## config.mk

```make
export PLATFORM = ihp-sg13g2
export DESIGN_NAME = alien_bomb_scheduler
export DESIGN_NICKNAME = d
export VERILOG_FILES = /design/src/rtl/chipinvaders_pkg.sv /design/src/rtl/lfsr16.sv /design/src/rtl/alien_bomb_scheduler.sv
export SDC_FILE = /design/constraint.sdc
export NUM_CORES = 1
export LEC_CHECK = 0
export BUFFER_PORTS_ARGS = -buffer_cell sg13g2_buf_1
export CORE_ASPECT_RATIO = 1.25
export CORE_MARGIN = 25
export CORE_UTILIZATION = 30
export DETAILED_ROUTE_END_ITERATION = 8
export PLACE_DENSITY_LB_ADDON = 0.08
export SYNTH_ARGS = -nofsm -noshare
export SYNTH_HDL_FRONTEND = slang
export SYNTH_HIERARCHICAL = 1
export SYNTH_SLANG_ARGS = --single-unit
```

## constraint.sdc

```tcl
create_clock -name clk -period 2.1 [get_ports clk]
set_clock_uncertainty 0.15 [all_clocks]
set_input_delay 0.525 -clock clk [delete_from_list [all_inputs] [get_ports clk]]
set_output_delay 0.525 -clock clk [all_outputs]
set_load 0.005 [all_outputs]
```

## src/rtl/chipinvaders_pkg.sv

```systemverilog
// Shared types and constants for the chip-invaders game logic.
package chipinvaders_pkg;

    typedef enum logic [1:0] {
        IDLE,
        SCAN,
        OFFER
    } sched_state_t;

    localparam logic [15:0] LFSR_TAPS = 16'hB400;

    // Galois step: shift right, fold taps in when a one falls out
    function automatic logic [15:0] lfsr_next(input logic [15:0] q);
        return q[0] ? ((q >> 1) ^ LFSR_TAPS) : (q >> 1);
    endfunction

endpackage

```

## src/rtl/lfsr16.sv

```systemverilog
// Free-running 16-bit Galois LFSR, reusable for randomised game logic.
module lfsr16
    import chipinvaders_pkg::*;
#(
    parameter logic [15:0] SEED = 16'hACE1
) (
    input  logic        clk,
    input  logic        reset,
    output logic [15:0] q
);

    always_ff @(posedge clk or posedge reset) begin
        if (reset) begin
            q <= SEED;
        end else begin
            q <= lfsr_next(q);
        end
    end

endmodule

```

## src/rtl/alien_bomb_scheduler.sv

```systemverilog
// Chooses when and from which alien the formation drops a bomb, and
// offers the spawn request to the bomb datapath over valid/ready.
module alien_bomb_scheduler
    import chipinvaders_pkg::*;
#(
    parameter int          NUM_ROWS        = 5,
    parameter int          NUM_COLUMNS     = 8,
    parameter int          MAX_BOMBS       = 3,
    parameter int          COOLDOWN_FRAMES = 32,
    parameter logic [15:0] LFSR_SEED       = 16'hACE1
) (
    input  logic                             clk,
    input  logic                             reset,
    input  logic                             frame_tick,
    input  logic                             enable,
    input  logic [NUM_ROWS*NUM_COLUMNS-1:0]  alive_matrix,
    input  logic [MAX_BOMBS-1:0]             bombs_active,
    output logic                             spawn_valid,
    input  logic                             spawn_ready,
    output logic [$clog2(MAX_BOMBS)-1:0]     spawn_slot,
    output logic [$clog2(NUM_COLUMNS)-1:0]   spawn_col,
    output logic [$clog2(NUM_ROWS)-1:0]      spawn_row,
    output logic                             busy
);

    localparam int SW = $clog2(MAX_BOMBS);
    localparam int CW = $clog2(NUM_COLUMNS);
    localparam int RW = $clog2(NUM_ROWS);

    localparam logic [7:0]  CD_RELOAD = 8'(COOLDOWN_FRAMES);
    localparam logic [CW:0] SCAN_LAST = (CW+1)'(NUM_COLUMNS - 1);

    function automatic logic [SW-1:0] free_slot(
        input logic [MAX_BOMBS-1:0] act
    );
        logic [SW-1:0] s;
        s = '0;
        for (int i = MAX_BOMBS - 1; i >= 0; i--) begin
            if (!act[i]) s = SW'(i);
        end
        return s;
    endfunction

    // Highest row index is nearest the player, so the last hit wins
    function automatic logic [RW-1:0] bottom_row(
        input logic [NUM_ROWS-1:0] bits
    );
        logic [RW-1:0] r;
        r = '0;
        for (int i = 0; i < NUM_ROWS; i++) begin
            if (bits[i]) r = RW'(i);
        end
        return r;
    endfunction

    sched_state_t        state;
    logic [7:0]          cooldown;
    logic [SW-1:0]       slot_q;
    logic [CW-1:0]       col_q;
    logic [CW:0]         scan_cnt;
    logic [15:0]         lfsr;
    logic [NUM_ROWS-1:0] col_bits;
    logic                launch_ok;
    logic                lfsr_unused;

    lfsr16 #(
        .SEED (LFSR_SEED)
    ) u_lfsr (
        .clk   (clk),
        .reset (reset),
        .q     (lfsr)
    );

    assign lfsr_unused = ^lfsr[15:CW];

    always_comb begin
        col_bits = '0;
        for (int r = 0; r < NUM_ROWS; r++) begin
            col_bits[r] = alive_matrix[r*NUM_COLUMNS + int'(col_q)];
        end
    end

    assign launch_ok = !(&bombs_active) && (|alive_matrix);

    always_ff @(posedge clk or posedge reset) begin
        if (reset) begin
            state       <= IDLE;
            cooldown    <= CD_RELOAD;
            slot_q      <= '0;
            col_q       <= '0;
            scan_cnt    <= '0;
            spawn_valid <= 1'b0;
            spawn_slot  <= '0;
            spawn_col   <= '0;
            spawn_row   <= '0;
            busy        <= 1'b0;
        end else begin
            unique case (state)
                IDLE: begin
                    if (!enable) begin
                        cooldown <= CD_RELOAD;
                    end else if (cooldown == 8'd0) begin
                        if (launch_ok) begin
                            state    <= SCAN;
                            busy     <= 1'b1;
                            slot_q   <= free_slot(bombs_active);
                            col_q    <= lfsr[CW-1:0];
                            scan_cnt <= '0;
                        end
                    end else if (frame_tick) begin
                        cooldown <= cooldown - 8'd1;
                    end
                end
                SCAN: begin
                    if (!enable) begin
                        state    <= IDLE;
                        busy     <= 1'b0;
                        cooldown <= CD_RELOAD;
                    end else if (|col_bits) begin
                        state       <= OFFER;
                        spawn_valid <= 1'b1;
                        spawn_slot  <= slot_q;
                        spawn_col   <= col_q;
                        spawn_row   <= bottom_row(col_bits);
                    end else begin
                        col_q    <= col_q + CW'(1);
                        scan_cnt <= scan_cnt + (CW+1)'(1);
                        // Formation emptied mid-scan: retry as soon as possible
                        if (scan_cnt == SCAN_LAST) begin
                            state <= IDLE;
                            busy  <= 1'b0;
                        end
                    end
                end
                OFFER: begin
                    if (spawn_ready) begin
                        state       <= IDLE;
                        busy        <= 1'b0;
                        spawn_valid <= 1'b0;
                        cooldown    <= CD_RELOAD;
                    end
                end
                default: begin
                    state <= IDLE;
                    busy  <= 1'b0;
                end
            endcase
        end
    end

endmodule

```

==> impl_summary.log, run 1 <==
[metrics] # rows: 35
[metrics] die area: between 20,000 and 30,000 sq um
[metrics] Num CTS Buffers: 9
[metrics] total I/O pin count: a little under 60
[metrics] FF+latch area: around 2200 sq um
[metrics] Metal2 wire length: 4740 microns
[metrics] Max Clk Rate: roughly 0.54 GHz
[metrics] worst hold path type: flop to flop
[metrics] routed wire length on Metal3: 4020 microns
[metrics] Worst Setup Path Type: flop to flop
[metrics] setup repair after global routing missed its margin: no
[metrics] count of synthesis-stage warnings from yosys: 4
[metrics] Tap Count: 0
[metrics] via count of the first global-routing pass: between 2,000 and 2,500
[metrics] wire length reported by the detailed router: ~8900 microns
[metrics] wire length of the first global-routing pass: ~14,000 microns
[metrics] count of non-filler cells in the finished layout: a little over 300
[metrics] peak fanout along the critical path: 8
[metrics] Starting Density: a little under a third
[metrics] final core utilization: a little over a third
[metrics] number of antenna violations at the first check in global routing: 0
[metrics] setup bufs post-CTS: 0
[metrics] leakage power figure: ~590 nW
[metrics] count of final max-slew check failures: 0
[metrics] sort of element at the start of the critical path: flop
[metrics] Post-Synthesis Mean Instance Area: about 20 sq um
[metrics] hold bufs inserted after CTS: 0
[metrics] Avg WL per Cell: a little under 30 microns
[metrics] number of hold violations in the final report: 0
[metrics] number of max-cap violations: 0
[metrics] routed wl Metal4: 165 microns
[metrics] global route total overflow: 0
[metrics] H-tree level count: 3
[metrics] worst hold path stage count: 0
[metrics] VDD IR max: 0.00417 V
[metrics] clock network latency to the later pin of the worst-skew pair: about 0.23 ns
[metrics] gp weighted congestion: between 0.5 and 0.6
[metrics] max-fanout violation count: 0
[metrics] cells after synthesis: between 200 and 250
[metrics] pin count of the biggest net entering global routing: 9
[metrics] cell count after placement: between 200 and 300
[metrics] Gates resized, CTS repair: 0
[metrics] number of iterations in the first detailed-routing pass: 4
[metrics] ANT cells: 0
[metrics] drt via density: 6.15
[metrics] CTS clock-pin slew for the worst setup and hold paths: approximately 0.04 ns
[metrics] Worst Reg2Reg Path Length in Cells: 8
[metrics] arrival time reported for the critical path endpoint: roughly 1.8 ns
[metrics] crit share post-route: 88.4%
[metrics] Synth Cell Area: around 4300 sq um
[metrics] Critical Path RT: a little over 2 ns
[metrics] total routing resource utilization after global routing: 4.39%
[metrics] # nets final: ~350
[metrics] number of nets produced by synthesis: 268
[metrics] critical path, cell by cell: buf_1, mux4_1, mux2_1, nor2_2, and3_1, buf_2, or2_2, a21oi_1
[metrics] highest-delay cell along the critical path: sg13g2_dfrbpq_1
[metrics] Sum Neg Setup Slack: 0 ns
[metrics] Floorplan Core Area: approximately 14,000 sq um
[metrics] chip width: between 150 and 200 microns
[metrics] final hold slack: 0.0406 ns
[metrics] cell at the root of the clock tree: sg13g2_buf_4
[metrics] final worst path period need: ~1.9 ns
[metrics] area of combinational cells with multiple inputs: about 1800 sq um
[metrics] Detailed Place HPWL: roughly 7300 microns
[metrics] delay of the slowest cell on the worst path: between 0.3 and 0.4 ns
[metrics] transition time of the tightest slew-check pin: 0.393 ns
[metrics] vertical extent of the die: approximately 180 microns
[metrics] Routed Antenna Nets: 0
[metrics] type of destination of the critical path: flop
[metrics] sink count of the clock tree: 45
[metrics] status: finished, final reports clean
[metrics] Filler cells: between 900 and 1,000
[metrics] number of remaining DRC errors: 0
[metrics] Relative slew margins: 84.3%
[metrics] count of final setup violators: 0
[metrics] violation count after the first detailed-routing iteration: between 50 and 60
[metrics] Layout area overhead: 14.2%
[metrics] routed vias: about 1,900
[metrics] number of I/O port buffers: 57
[metrics] buffers from clock root to sink, at most: 2
[metrics] TritonCTS clock tree: built
[metrics] layout cell share with drive strength beyond 1: under 10%
[metrics] power density normalized to cell area: 541 nW/um^2
==> metal layers <==
layer   GRT usage, %  vias up  part of all wire (%)
Metal1             -     1003                     -
Metal2          11.0      831                    53
Metal3          6.93       23                    45
Metal4             0        0                   1.8
Metal5             0        -                     0
==> final timing paths <==
check	from	end	slack, ns
setup / recovery	col_q[0]$_DFFE_PP0P_	scan_cnt[3]$_DFFE_PP0P_	0.24
min in group asynchronous	reset	scan_cnt[2]$_DFFE_PP0P_	0.45
hold / removal	u_lfsr/q[3]$_DFF_PP0_	u_lfsr/q[2]$_DFF_PP0_	0.04
setup reg to reg	col_q[0]$_DFFE_PP0P_	scan_cnt[3]$_DFFE_PP0P_	0.24
hold reg to reg	u_lfsr/q[3]$_DFF_PP0_	u_lfsr/q[2]$_DFF_PP0_	0.04
max in group asynchronous	reset	spawn_row[1]$_DFFE_PP0P_	0.91
==> placed cells by master (no fill, tap or decap), types with 3 or more instances in the layout <==
master           instances
sg13g2_mux2_2            3
sg13g2_nand4_1           6
sg13g2_a21oi_1           7
sg13g2_a22oi_1           3
sg13g2_and3_1            3
sg13g2_nor3_1            6
sg13g2_inv_1            27
sg13g2_nand2b_1          3
sg13g2_nor2_1           16
sg13g2_buf_4            10
sg13g2_o21ai_1          20
sg13g2_nand2_1          10
sg13g2_mux4_1           10
sg13g2_dfrbpq_1         45
sg13g2_a21o_1            7
sg13g2_buf_1            72
sg13g2_mux2_1           13
sg13g2_nor4_1           12
sg13g2_and2_1            3
sg13g2_nand3_1           7
==> layout make-up <==
type | instances | area share (%)
timing repair buffer | 77 | 12.3
multi-input combinational | 144 | 37.2
inverter | 24 | 2.66
clock buffer | 9 | 2.66
clock inverter | 3 | 0.332
sequential | 45 | 44.9
==> sequential cells by signal, summed over array words and instances, names as in the netlist <==
register     count
busy             1
col_q            3
cooldown         8
scan_cnt         4
slot_q           2
spawn_col        3
spawn_row        3
spawn_slot       2
spawn_valid      1
state            2
u_lfsr/q        16
==> stage by stage <==
step	power, W	setup WS [ns]	instance area [sq um]
floorplan	0.00213	0.433	4300
global placement	0.00234	0.105	4770
detailed placement	0.00234	0.0814	4770
CTS	0.00270	0.213	4910
global route	0.00280	0.102	4910
finish	0.00266	0.243	4910
==> power breakdown <==
part           switching (W)  total, W  internal, W
Combinational       0.000320  0.000761     0.000441
Clock               0.000187  0.000350     0.000162
Sequential          0.000135   0.00155      0.00141
==> worst max-delay path, delay by kind of cell, from the launching register on <==
kind                   cells  cell delay [ns]
and+or+nand+nor            3             0.47
buffers and inverters      2             0.29
AOI/OAI and AO/OA          1             0.06
muxes                      2             0.39
DFF                        1             0.38
Power figures use the tool's default switching activity.
==> inputs of run 2 (changes only) <==
CORE_UTILIZATION = 55   (was 30)
MAX_ROUTING_LAYER = Metal4   (was unset)
==> run 2 against run 1 <==
Compared with the run above: setup slack gained 0.0076 ns; global-route usage is 3.6 points higher; register-to-register slack hardly changed; core utilization up 31 points; sequential power about the same; clock power shrank 3%; first-iteration DRC count rose by 52%.
==> impl_summary.log, run 2 (synthesized netlist as in run 1, its figures left out) <==
[metrics] buffers from clock root to sink, at most: 2 (unchanged)
[metrics] gp weighted congestion: 0.691 (was 0.563)
[metrics] worst hold path type: flop to flop (unchanged)
[metrics] drt via density: 6.34 (was 6.15)
[metrics] number of max-cap violations: 0 (unchanged)
[metrics] Avg WL per Cell: 26.7 microns (was 29.6 microns)
[metrics] setup repair after global routing missed its margin: no (unchanged)
[metrics] number of I/O port buffers: 57 (unchanged)
[metrics] Critical Path RT: 2.06 ns (about the same)
[metrics] arrival time reported for the critical path endpoint: 1.81 ns (was 1.82 ns)
[metrics] leading cell type in the layout, fill and taps excluded: sg13g2_buf_1 (unchanged)
[metrics] register name with the most flops: u_lfsr/q (unchanged)
[metrics] final std cell area, no fill: 4860 sq um (was 4910 sq um)
[metrics] wire length reported by the detailed router: 7980 microns (was 8930 microns)
[metrics] Floorplan Core Area: 7390 sq um (was 14,100 sq um)
[metrics] Sum Neg Setup Slack: 0 ns (unchanged)
[metrics] routed vias: 1,896 (was 1,857)
[metrics] via count of the first global-routing pass: 1,877 (was 2,035)
[metrics] Layout area overhead: 12.9% (was 14.2%)
[metrics] transition time of the tightest slew-check pin: 0.286 ns (was 0.393 ns)
[metrics] Max Clk Rate: 0.541 GHz (was 0.539 GHz)
[metrics] die area: 19,200 sq um (was 28,900 sq um)
[metrics] # nets final: 346 (was 349)
[metrics] largest registers: u_lfsr/q (16), cooldown (8), scan_cnt (4) (unchanged)
[metrics] CTS clock-pin slew for the worst setup and hold paths: 0.04 ns (about the same)
[metrics] power density normalized to cell area: 536 nW/um^2 (was 541 nW/um^2)
[metrics] number of antenna violations at the first check in global routing: 0 (unchanged)
[metrics] layout cell share with drive strength beyond 1: 7.02% (was 7.28%)
[metrics] total I/O pin count: 58 (unchanged)
[metrics] clock network latency to the later pin of the worst-skew pair: 0.23 ns (about the same)
[metrics] Detailed Place HPWL: 6620 microns (was 7350 microns)
[metrics] max-fanout violation count: 0 (unchanged)
[metrics] hold bufs inserted after CTS: 0 (unchanged)
[metrics] TritonCTS clock tree: built (unchanged)
[metrics] leakage power figure: 183 nW (was 592 nW)
[metrics] count of final max-slew check failures: 0 (unchanged)
[metrics] Routed Antenna Nets: 0 (unchanged)
[metrics] number of hold violations in the final report: 0 (unchanged)
[metrics] total routing resource utilization after global routing: 7.95% (was 4.39%)
[metrics] pin count of the biggest net entering global routing: 9 (unchanged)
[metrics] count of final setup violators: 0 (unchanged)
[metrics] violation count after the first detailed-routing iteration: 85 (was 56)
[metrics] vertical extent of the die: 149 microns (was 184 microns)
[metrics] Gates resized, CTS repair: 0 (unchanged)
[metrics] VDD IR max: 0.00326 V (was 0.00417 V)
[metrics] most used cells in the layout excluding fill and tap cells: 70 x sg13g2_buf_1, 45 x sg13g2_dfrbpq_1, 27 x sg13g2_inv_1 (was 72 x sg13g2_buf_1, 45 x sg13g2_dfrbpq_1, 27 x sg13g2_inv_1)
[metrics] Relative slew margins: 88.6% (was 84.3%)
[metrics] crit share post-route: 88.1% (was 88.4%)
[metrics] Num CTS Buffers: 9 (unchanged)
[metrics] H-tree level count: 3 (unchanged)
[metrics] type of destination of the critical path: flop (unchanged)
[metrics] # rows: 25 (was 35)
[metrics] number of iterations in the first detailed-routing pass: 4 (unchanged)
[metrics] peak fanout along the critical path: 8 (unchanged)
[metrics] final worst path period need: 1.85 ns (was 1.86 ns)
[metrics] Tap Count: 0 (unchanged)
[metrics] Starting Density: 58.2% (was 30.5%)
[metrics] setup bufs post-CTS: 0 (unchanged)
[metrics] sort of element at the start of the critical path: flop (unchanged)
[metrics] status: finished, final reports clean (unchanged)
[metrics] sink count of the clock tree: 45 (unchanged)
[metrics] ANT cells: 0 (unchanged)
[metrics] Placement Cell Area: 4710 sq um (was 4770 sq um)
[metrics] cell at the root of the clock tree: sg13g2_buf_4 (unchanged)
[metrics] global route total overflow: 0 (unchanged)
[metrics] Worst Setup Path Type: flop to flop (unchanged)
[metrics] wire length of the first global-routing pass: 12,200 microns (was 13,800 microns)
[metrics] chip width: 129 microns (was 157 microns)
[metrics] number of remaining DRC errors: 0 (unchanged)
[metrics] max reg flops: 16 (unchanged)
[run 2: cell type report]
| cell class | count | area (sq um) |
|---|---|---|
| Sequential cell | 45 | 2200 |
| Clock inverter | 3 | 16.3 |
| Clock buffer | 9 | 131 |
| Timing Repair Buffer | 74 | 544 |
| Multi-Input combinational cell | 144 | 1830 |
| Inverter | 24 | 131 |
| Fill cell | 365 | 2540 |
[run 2: critical path: stages (launching register included)]
cell and delay [ns]:
sg13g2_dfrbpq_1 0.24, sg13g2_buf_2 0.22, sg13g2_mux4_1 0.28, sg13g2_mux2_1 0.15
sg13g2_nor3_2 0.16, sg13g2_and3_1 0.25, sg13g2_buf_1 0.12, sg13g2_o21ai_1 0.07
sg13g2_a21o_1 0.11
[run 2: metrics by stage]
step | util (%) | total power, W | hold WS, ns | setup slack, ns | std cells
6_report | 65.7 | 0.00260 | 0.0476 | 0.251 | 299
4_1_cts | 65.7 | 0.00262 | 0.0495 | 0.249 | 299
2_1_floorplan | - | 0.00213 | 0.0336 | 0.433 | 220
5_1_grt | 65.7 | 0.00274 | 0.0545 | 0.104 | 299
3_5_place_dp | 63.7 | 0.00228 | 0.0342 | 0.150 | 287
3_3_place_gp | 63.7 | 0.00228 | 0.0358 | 0.109 | 287
[run 2: layer usage]
metal | vias up | wire length (microns) | global-route usage [%]
Metal1 | 993 | - | -
Metal2 | 866 | 4220 | 15.0
Metal3 | 37 | 3600 | 8.66
Metal4 | 0 | 155 | 0
Metal5 | - | 0 | -
[run 2: final timing paths]
check	to	depth (start not counted)	slack [ns]	start
setup / recovery	col_q[2]$_DFFE_PP0P_	8	0.25	col_q[0]$_DFFE_PP0P_
hold / removal	u_lfsr/q[5]$_DFF_PP1_	0	0.05	u_lfsr/q[6]$_DFF_PP1_
setup reg to reg	col_q[2]$_DFFE_PP0P_	8	0.25	col_q[0]$_DFFE_PP0P_
hold reg to reg	u_lfsr/q[5]$_DFF_PP1_	0	0.05	u_lfsr/q[6]$_DFF_PP1_
max in group asynchronous	spawn_row[0]$_DFFE_PP0P_	4	0.92	reset
min in group asynchronous	u_lfsr/q[9]$_DFF_PP0_	2	0.43	reset
[run 2: power breakdown]
part	total [W]	internal, W	switching (W)
logic	0.000735	0.000411	0.000323
registers	0.00153	0.00141	0.000115
clock network	0.000340	0.000162	0.000178
total	0.00260	0.00199	0.000616
==> inputs of run 3 (changes only) <==
BUFFER_PORTS_ARGS = unset   (was -buffer_cell sg13g2_buf_1)
CORE_UTILIZATION = 57   (was 55)
CTS_CLUSTER_SIZE = 5   (was unset)
DONT_BUFFER_PORTS = 1   (was unset)
==> run 3 against run 2 <==
Compared with the run above: global-route usage about the same; clock power fell by 1%; final area shrank 8.9%; first-iteration DRC count rose by 69%; non-clock buffer count down 61; sequential share of layout area up 4.4 points; combinational power decreased by 12%; fmax fell by 3.7%; hold slack got worse by 0.0021 ns; critical path depth unchanged; count of clock-buffer cells in the layout unchanged; core utilization down 4.7 points; largest cell class unchanged; largest power group unchanged.
==> impl_summary.log, run 3 (synthesized netlist as in run 1, its figures left out) <==
[metrics] status: finished, final reports clean (unchanged)
[metrics] share of total power in sequential cells: 61.3% (was 58.7%)
[metrics] max reg flops: 16 (unchanged)
[metrics] pin count of the biggest net entering global routing: 9 (unchanged)
[metrics] worst setup timing slack at the placement stage: 0.118 ns (was 0.150 ns)
[metrics] GR Layer Usage Metal4: 0.247% (was 0%)
[metrics] routed vias: 1,710 (was 1,896)
[metrics] sink count of the clock tree: 45 (unchanged)
[metrics] peak fanout along the critical path: 8 (unchanged)
[metrics] clock network latency to the later pin of the worst-skew pair: 0.23 ns (about the same)
[metrics] power density normalized to cell area: 575 nW/um^2 (was 536 nW/um^2)
[metrics] hold bufs inserted after CTS: 0 (unchanged)
[metrics] final worst path period need: 1.92 ns (was 1.85 ns)
[metrics] total routing resource utilization after global routing: 7.96% (was 7.95%)
[metrics] largest registers: u_lfsr/q (16), cooldown (8), scan_cnt (4) (unchanged)
[metrics] gp weighted congestion: 0.800 (was 0.691)
[metrics] count of final max-slew check failures: 0 (unchanged)
[metrics] max-fanout violation count: 0 (unchanged)
[metrics] leakage power figure: 201 nW (was 183 nW)
[metrics] # nets final: 285 (was 346)
[metrics] Routed Antenna Nets: 0 (unchanged)
[metrics] number of antenna violations at the first check in global routing: 0 (unchanged)
[metrics] Layout area overhead: 2.83% (was 12.9%)
[metrics] number of remaining DRC errors: 0 (unchanged)
[metrics] count of final setup violators: 0 (unchanged)
[metrics] vertical extent of the die: 147 microns (was 149 microns)
[metrics] drt via density: 7.18 (was 6.34)
[metrics] chip width: 128 microns (was 129 microns)
[metrics] clock share of power: 13.2% (was 13.1%)
[metrics] Starting Density: 59.3% (was 58.2%)
[metrics] Gates resized, CTS repair: 0 (unchanged)
[metrics] switching portion of total power: 23.5% (was 23.7%)
[metrics] Detailed Place HPWL: 6300 microns (was 6620 microns)
[metrics] VDD IR max: 0.00231 V (was 0.00326 V)
[metrics] TritonCTS clock tree: built (unchanged)
[metrics] Critical Path RT: 2.05 ns (was 2.06 ns)
[metrics] number of I/O port buffers: 0 (was 57)
[metrics] global route total overflow: 0 (unchanged)
[metrics] Num CTS Buffers: 9 (unchanged)
[metrics] violation count after the first detailed-routing iteration: 144 (was 85)
[metrics] leading cell type in the layout, fill and taps excluded: sg13g2_dfrbpq_1 (was sg13g2_buf_1)
[metrics] via count of the first global-routing pass: 1,738 (was 1,877)
[metrics] combinational fraction of design power: 25.5% (was 28.2%)
[metrics] wire length of the first global-routing pass: 11,800 microns (was 12,200 microns)
[metrics] most used cells in the layout excluding fill and tap cells: 45 x sg13g2_dfrbpq_1, 27 x sg13g2_inv_1, 20 x sg13g2_o21ai_1 (was 70 x sg13g2_buf_1, 45 x sg13g2_dfrbpq_1, 27 x sg13g2_inv_1)
[metrics] setup bufs post-CTS: 0 (unchanged)
[metrics] FF+latch area: 2200 sq um (unchanged)
[metrics] final core utilization: 61.0% (was 65.7%)
[metrics] Final WS setup: 0.180 ns (was 0.251 ns)
[metrics] crit share post-route: 91.5% (was 88.1%)
[metrics] cell at the root of the clock tree: sg13g2_buf_4 (unchanged)
[metrics] sort of element at the start of the critical path: flop (unchanged)
[metrics] H-tree level count: 3 (unchanged)
[metrics] Filler cells: 361 (was 365)
[metrics] number of iterations in the first detailed-routing pass: 4 (unchanged)
[metrics] internal power component: 0.00195 W (was 0.00199 W)
[metrics] Avg WL per Cell: 32.3 microns (was 26.7 microns)
[metrics] Metal3 usage in global routing: 9.12% (was 8.66%)
[metrics] CTS clock-pin slew for the worst setup and hold paths: 0.04 ns (about the same)
[metrics] number of max-cap violations: 0 (unchanged)
[metrics] die area: 18,800 sq um (was 19,200 sq um)
[metrics] Worst Setup Path Type: flop to flop (unchanged)
[metrics] register name with the most flops: u_lfsr/q (unchanged)
[metrics] Metal2 Track Usage GR: 14.2% (was 15.0%)
[metrics] layout cell share with drive strength beyond 1: 7.98% (was 7.02%)
[metrics] switching pwr: 0.000597 W (was 0.000616 W)
[metrics] Relative slew margins: 82.7% (was 88.6%)
[metrics] ANT cells: 0 (unchanged)
[metrics] number of hold violations in the final report: 0 (unchanged)
[metrics] arrival time reported for the critical path endpoint: 1.87 ns (was 1.81 ns)
[metrics] Tap Count: 0 (unchanged)
[metrics] total I/O pin count: 58 (unchanged)
[metrics] area of combinational cells with multiple inputs: 1830 sq um (unchanged)
[metrics] buffers from clock root to sink, at most: 2 (unchanged)
[metrics] Floorplan Core Area: 7260 sq um (was 7390 sq um)
[metrics] # rows: 25 (unchanged)
[metrics] transition time of the tightest slew-check pin: 0.433 ns (was 0.286 ns)
[metrics] Sum Neg Setup Slack: 0 ns (unchanged)
[metrics] global route hottest layer: Metal2 (unchanged)
[metrics] setup repair after global routing missed its margin: no (unchanged)
[metrics] type of destination of the critical path: flop (unchanged)
[metrics] Max Clk Rate: 0.521 GHz (was 0.541 GHz)
[metrics] worst hold path type: flop to flop (unchanged)
[metrics] wire length reported by the detailed router: 7680 microns (was 7980 microns)
## run 3: layout make-up
cell class | count | share of cell area, %
Timing Repair Buffer | 13 | 2.54
Clock buffer | 9 | 2.95
Multi-Input combinational cell | 144 | 41.3
Sequential cell | 45 | 49.8
Inverter | 24 | 2.95
Clock inverter | 3 | 0.369
## run 3: power by group through the flow
stage | Sequential [W] | Combinational (W) | Clock, W
after floorplan | 0.00150 | 0.000623 | 0
after global placement | 0.00157 | 0.000627 | 0
after detailed placement | 0.00158 | 0.000643 | 0
after CTS | 0.00157 | 0.000650 | 0.000349
after global routing | 0.00159 | 0.000708 | 0.000385
final | 0.00156 | 0.000650 | 0.000336
## run 3: stage by stage
step / hold slack, ns / cells / total power, W / area [sq um]
3_3_place_gp: 0.0361 / 226 / 0.00220 / 4280
3_5_place_dp: 0.0342 / 226 / 0.00223 / 4280
2_1_floorplan: 0.0336 / 220 / 0.00213 / 4300
4_1_cts: 0.0459 / 238 / 0.00257 / 4420
6_report: 0.0456 / 238 / 0.00255 / 4420
5_1_grt: 0.0501 / 238 / 0.00268 / 4420
## run 3: per-layer routing
metal	vias to the layer above	part of all wire (%)	routed length, microns
Metal5	-	0	0
Metal4	0	4.5	342
Metal3	65	46	3530
Metal2	775	50	3810
Metal1	870	-	-
## run 3: final timing paths
check | slack, ns | endpoint | start | cells after the start
min in group asynchronous | 0.31 | u_lfsr/q[7]$_DFF_PP1_ | reset | 1
max in group asynchronous | 0.94 | cooldown[5]$_DFFE_PP1P_ | reset | 3
max reg2reg | 0.18 | scan_cnt[3]$_DFFE_PP0P_ | col_q[0]$_DFFE_PP0P_ | 8
max | 0.18 | scan_cnt[3]$_DFFE_PP0P_ | col_q[0]$_DFFE_PP0P_ | 8
min | 0.05 | u_lfsr/q[3]$_DFF_PP0_ | u_lfsr/q[4]$_DFF_PP0_ | 0
min reg2reg | 0.05 | u_lfsr/q[3]$_DFF_PP0_ | u_lfsr/q[4]$_DFF_PP0_ | 0
## run 3: critical path, stage by stage, from the launching register on
cell	delay, ns
sg13g2_dfrbpq_1	0.37
sg13g2_buf_1	0.21
sg13g2_mux4_1	0.25
sg13g2_mux2_1	0.15
sg13g2_nor3_2	0.15
sg13g2_and3_1	0.23
sg13g2_buf_1	0.13
sg13g2_or2_2	0.11
sg13g2_a21oi_1	0.06
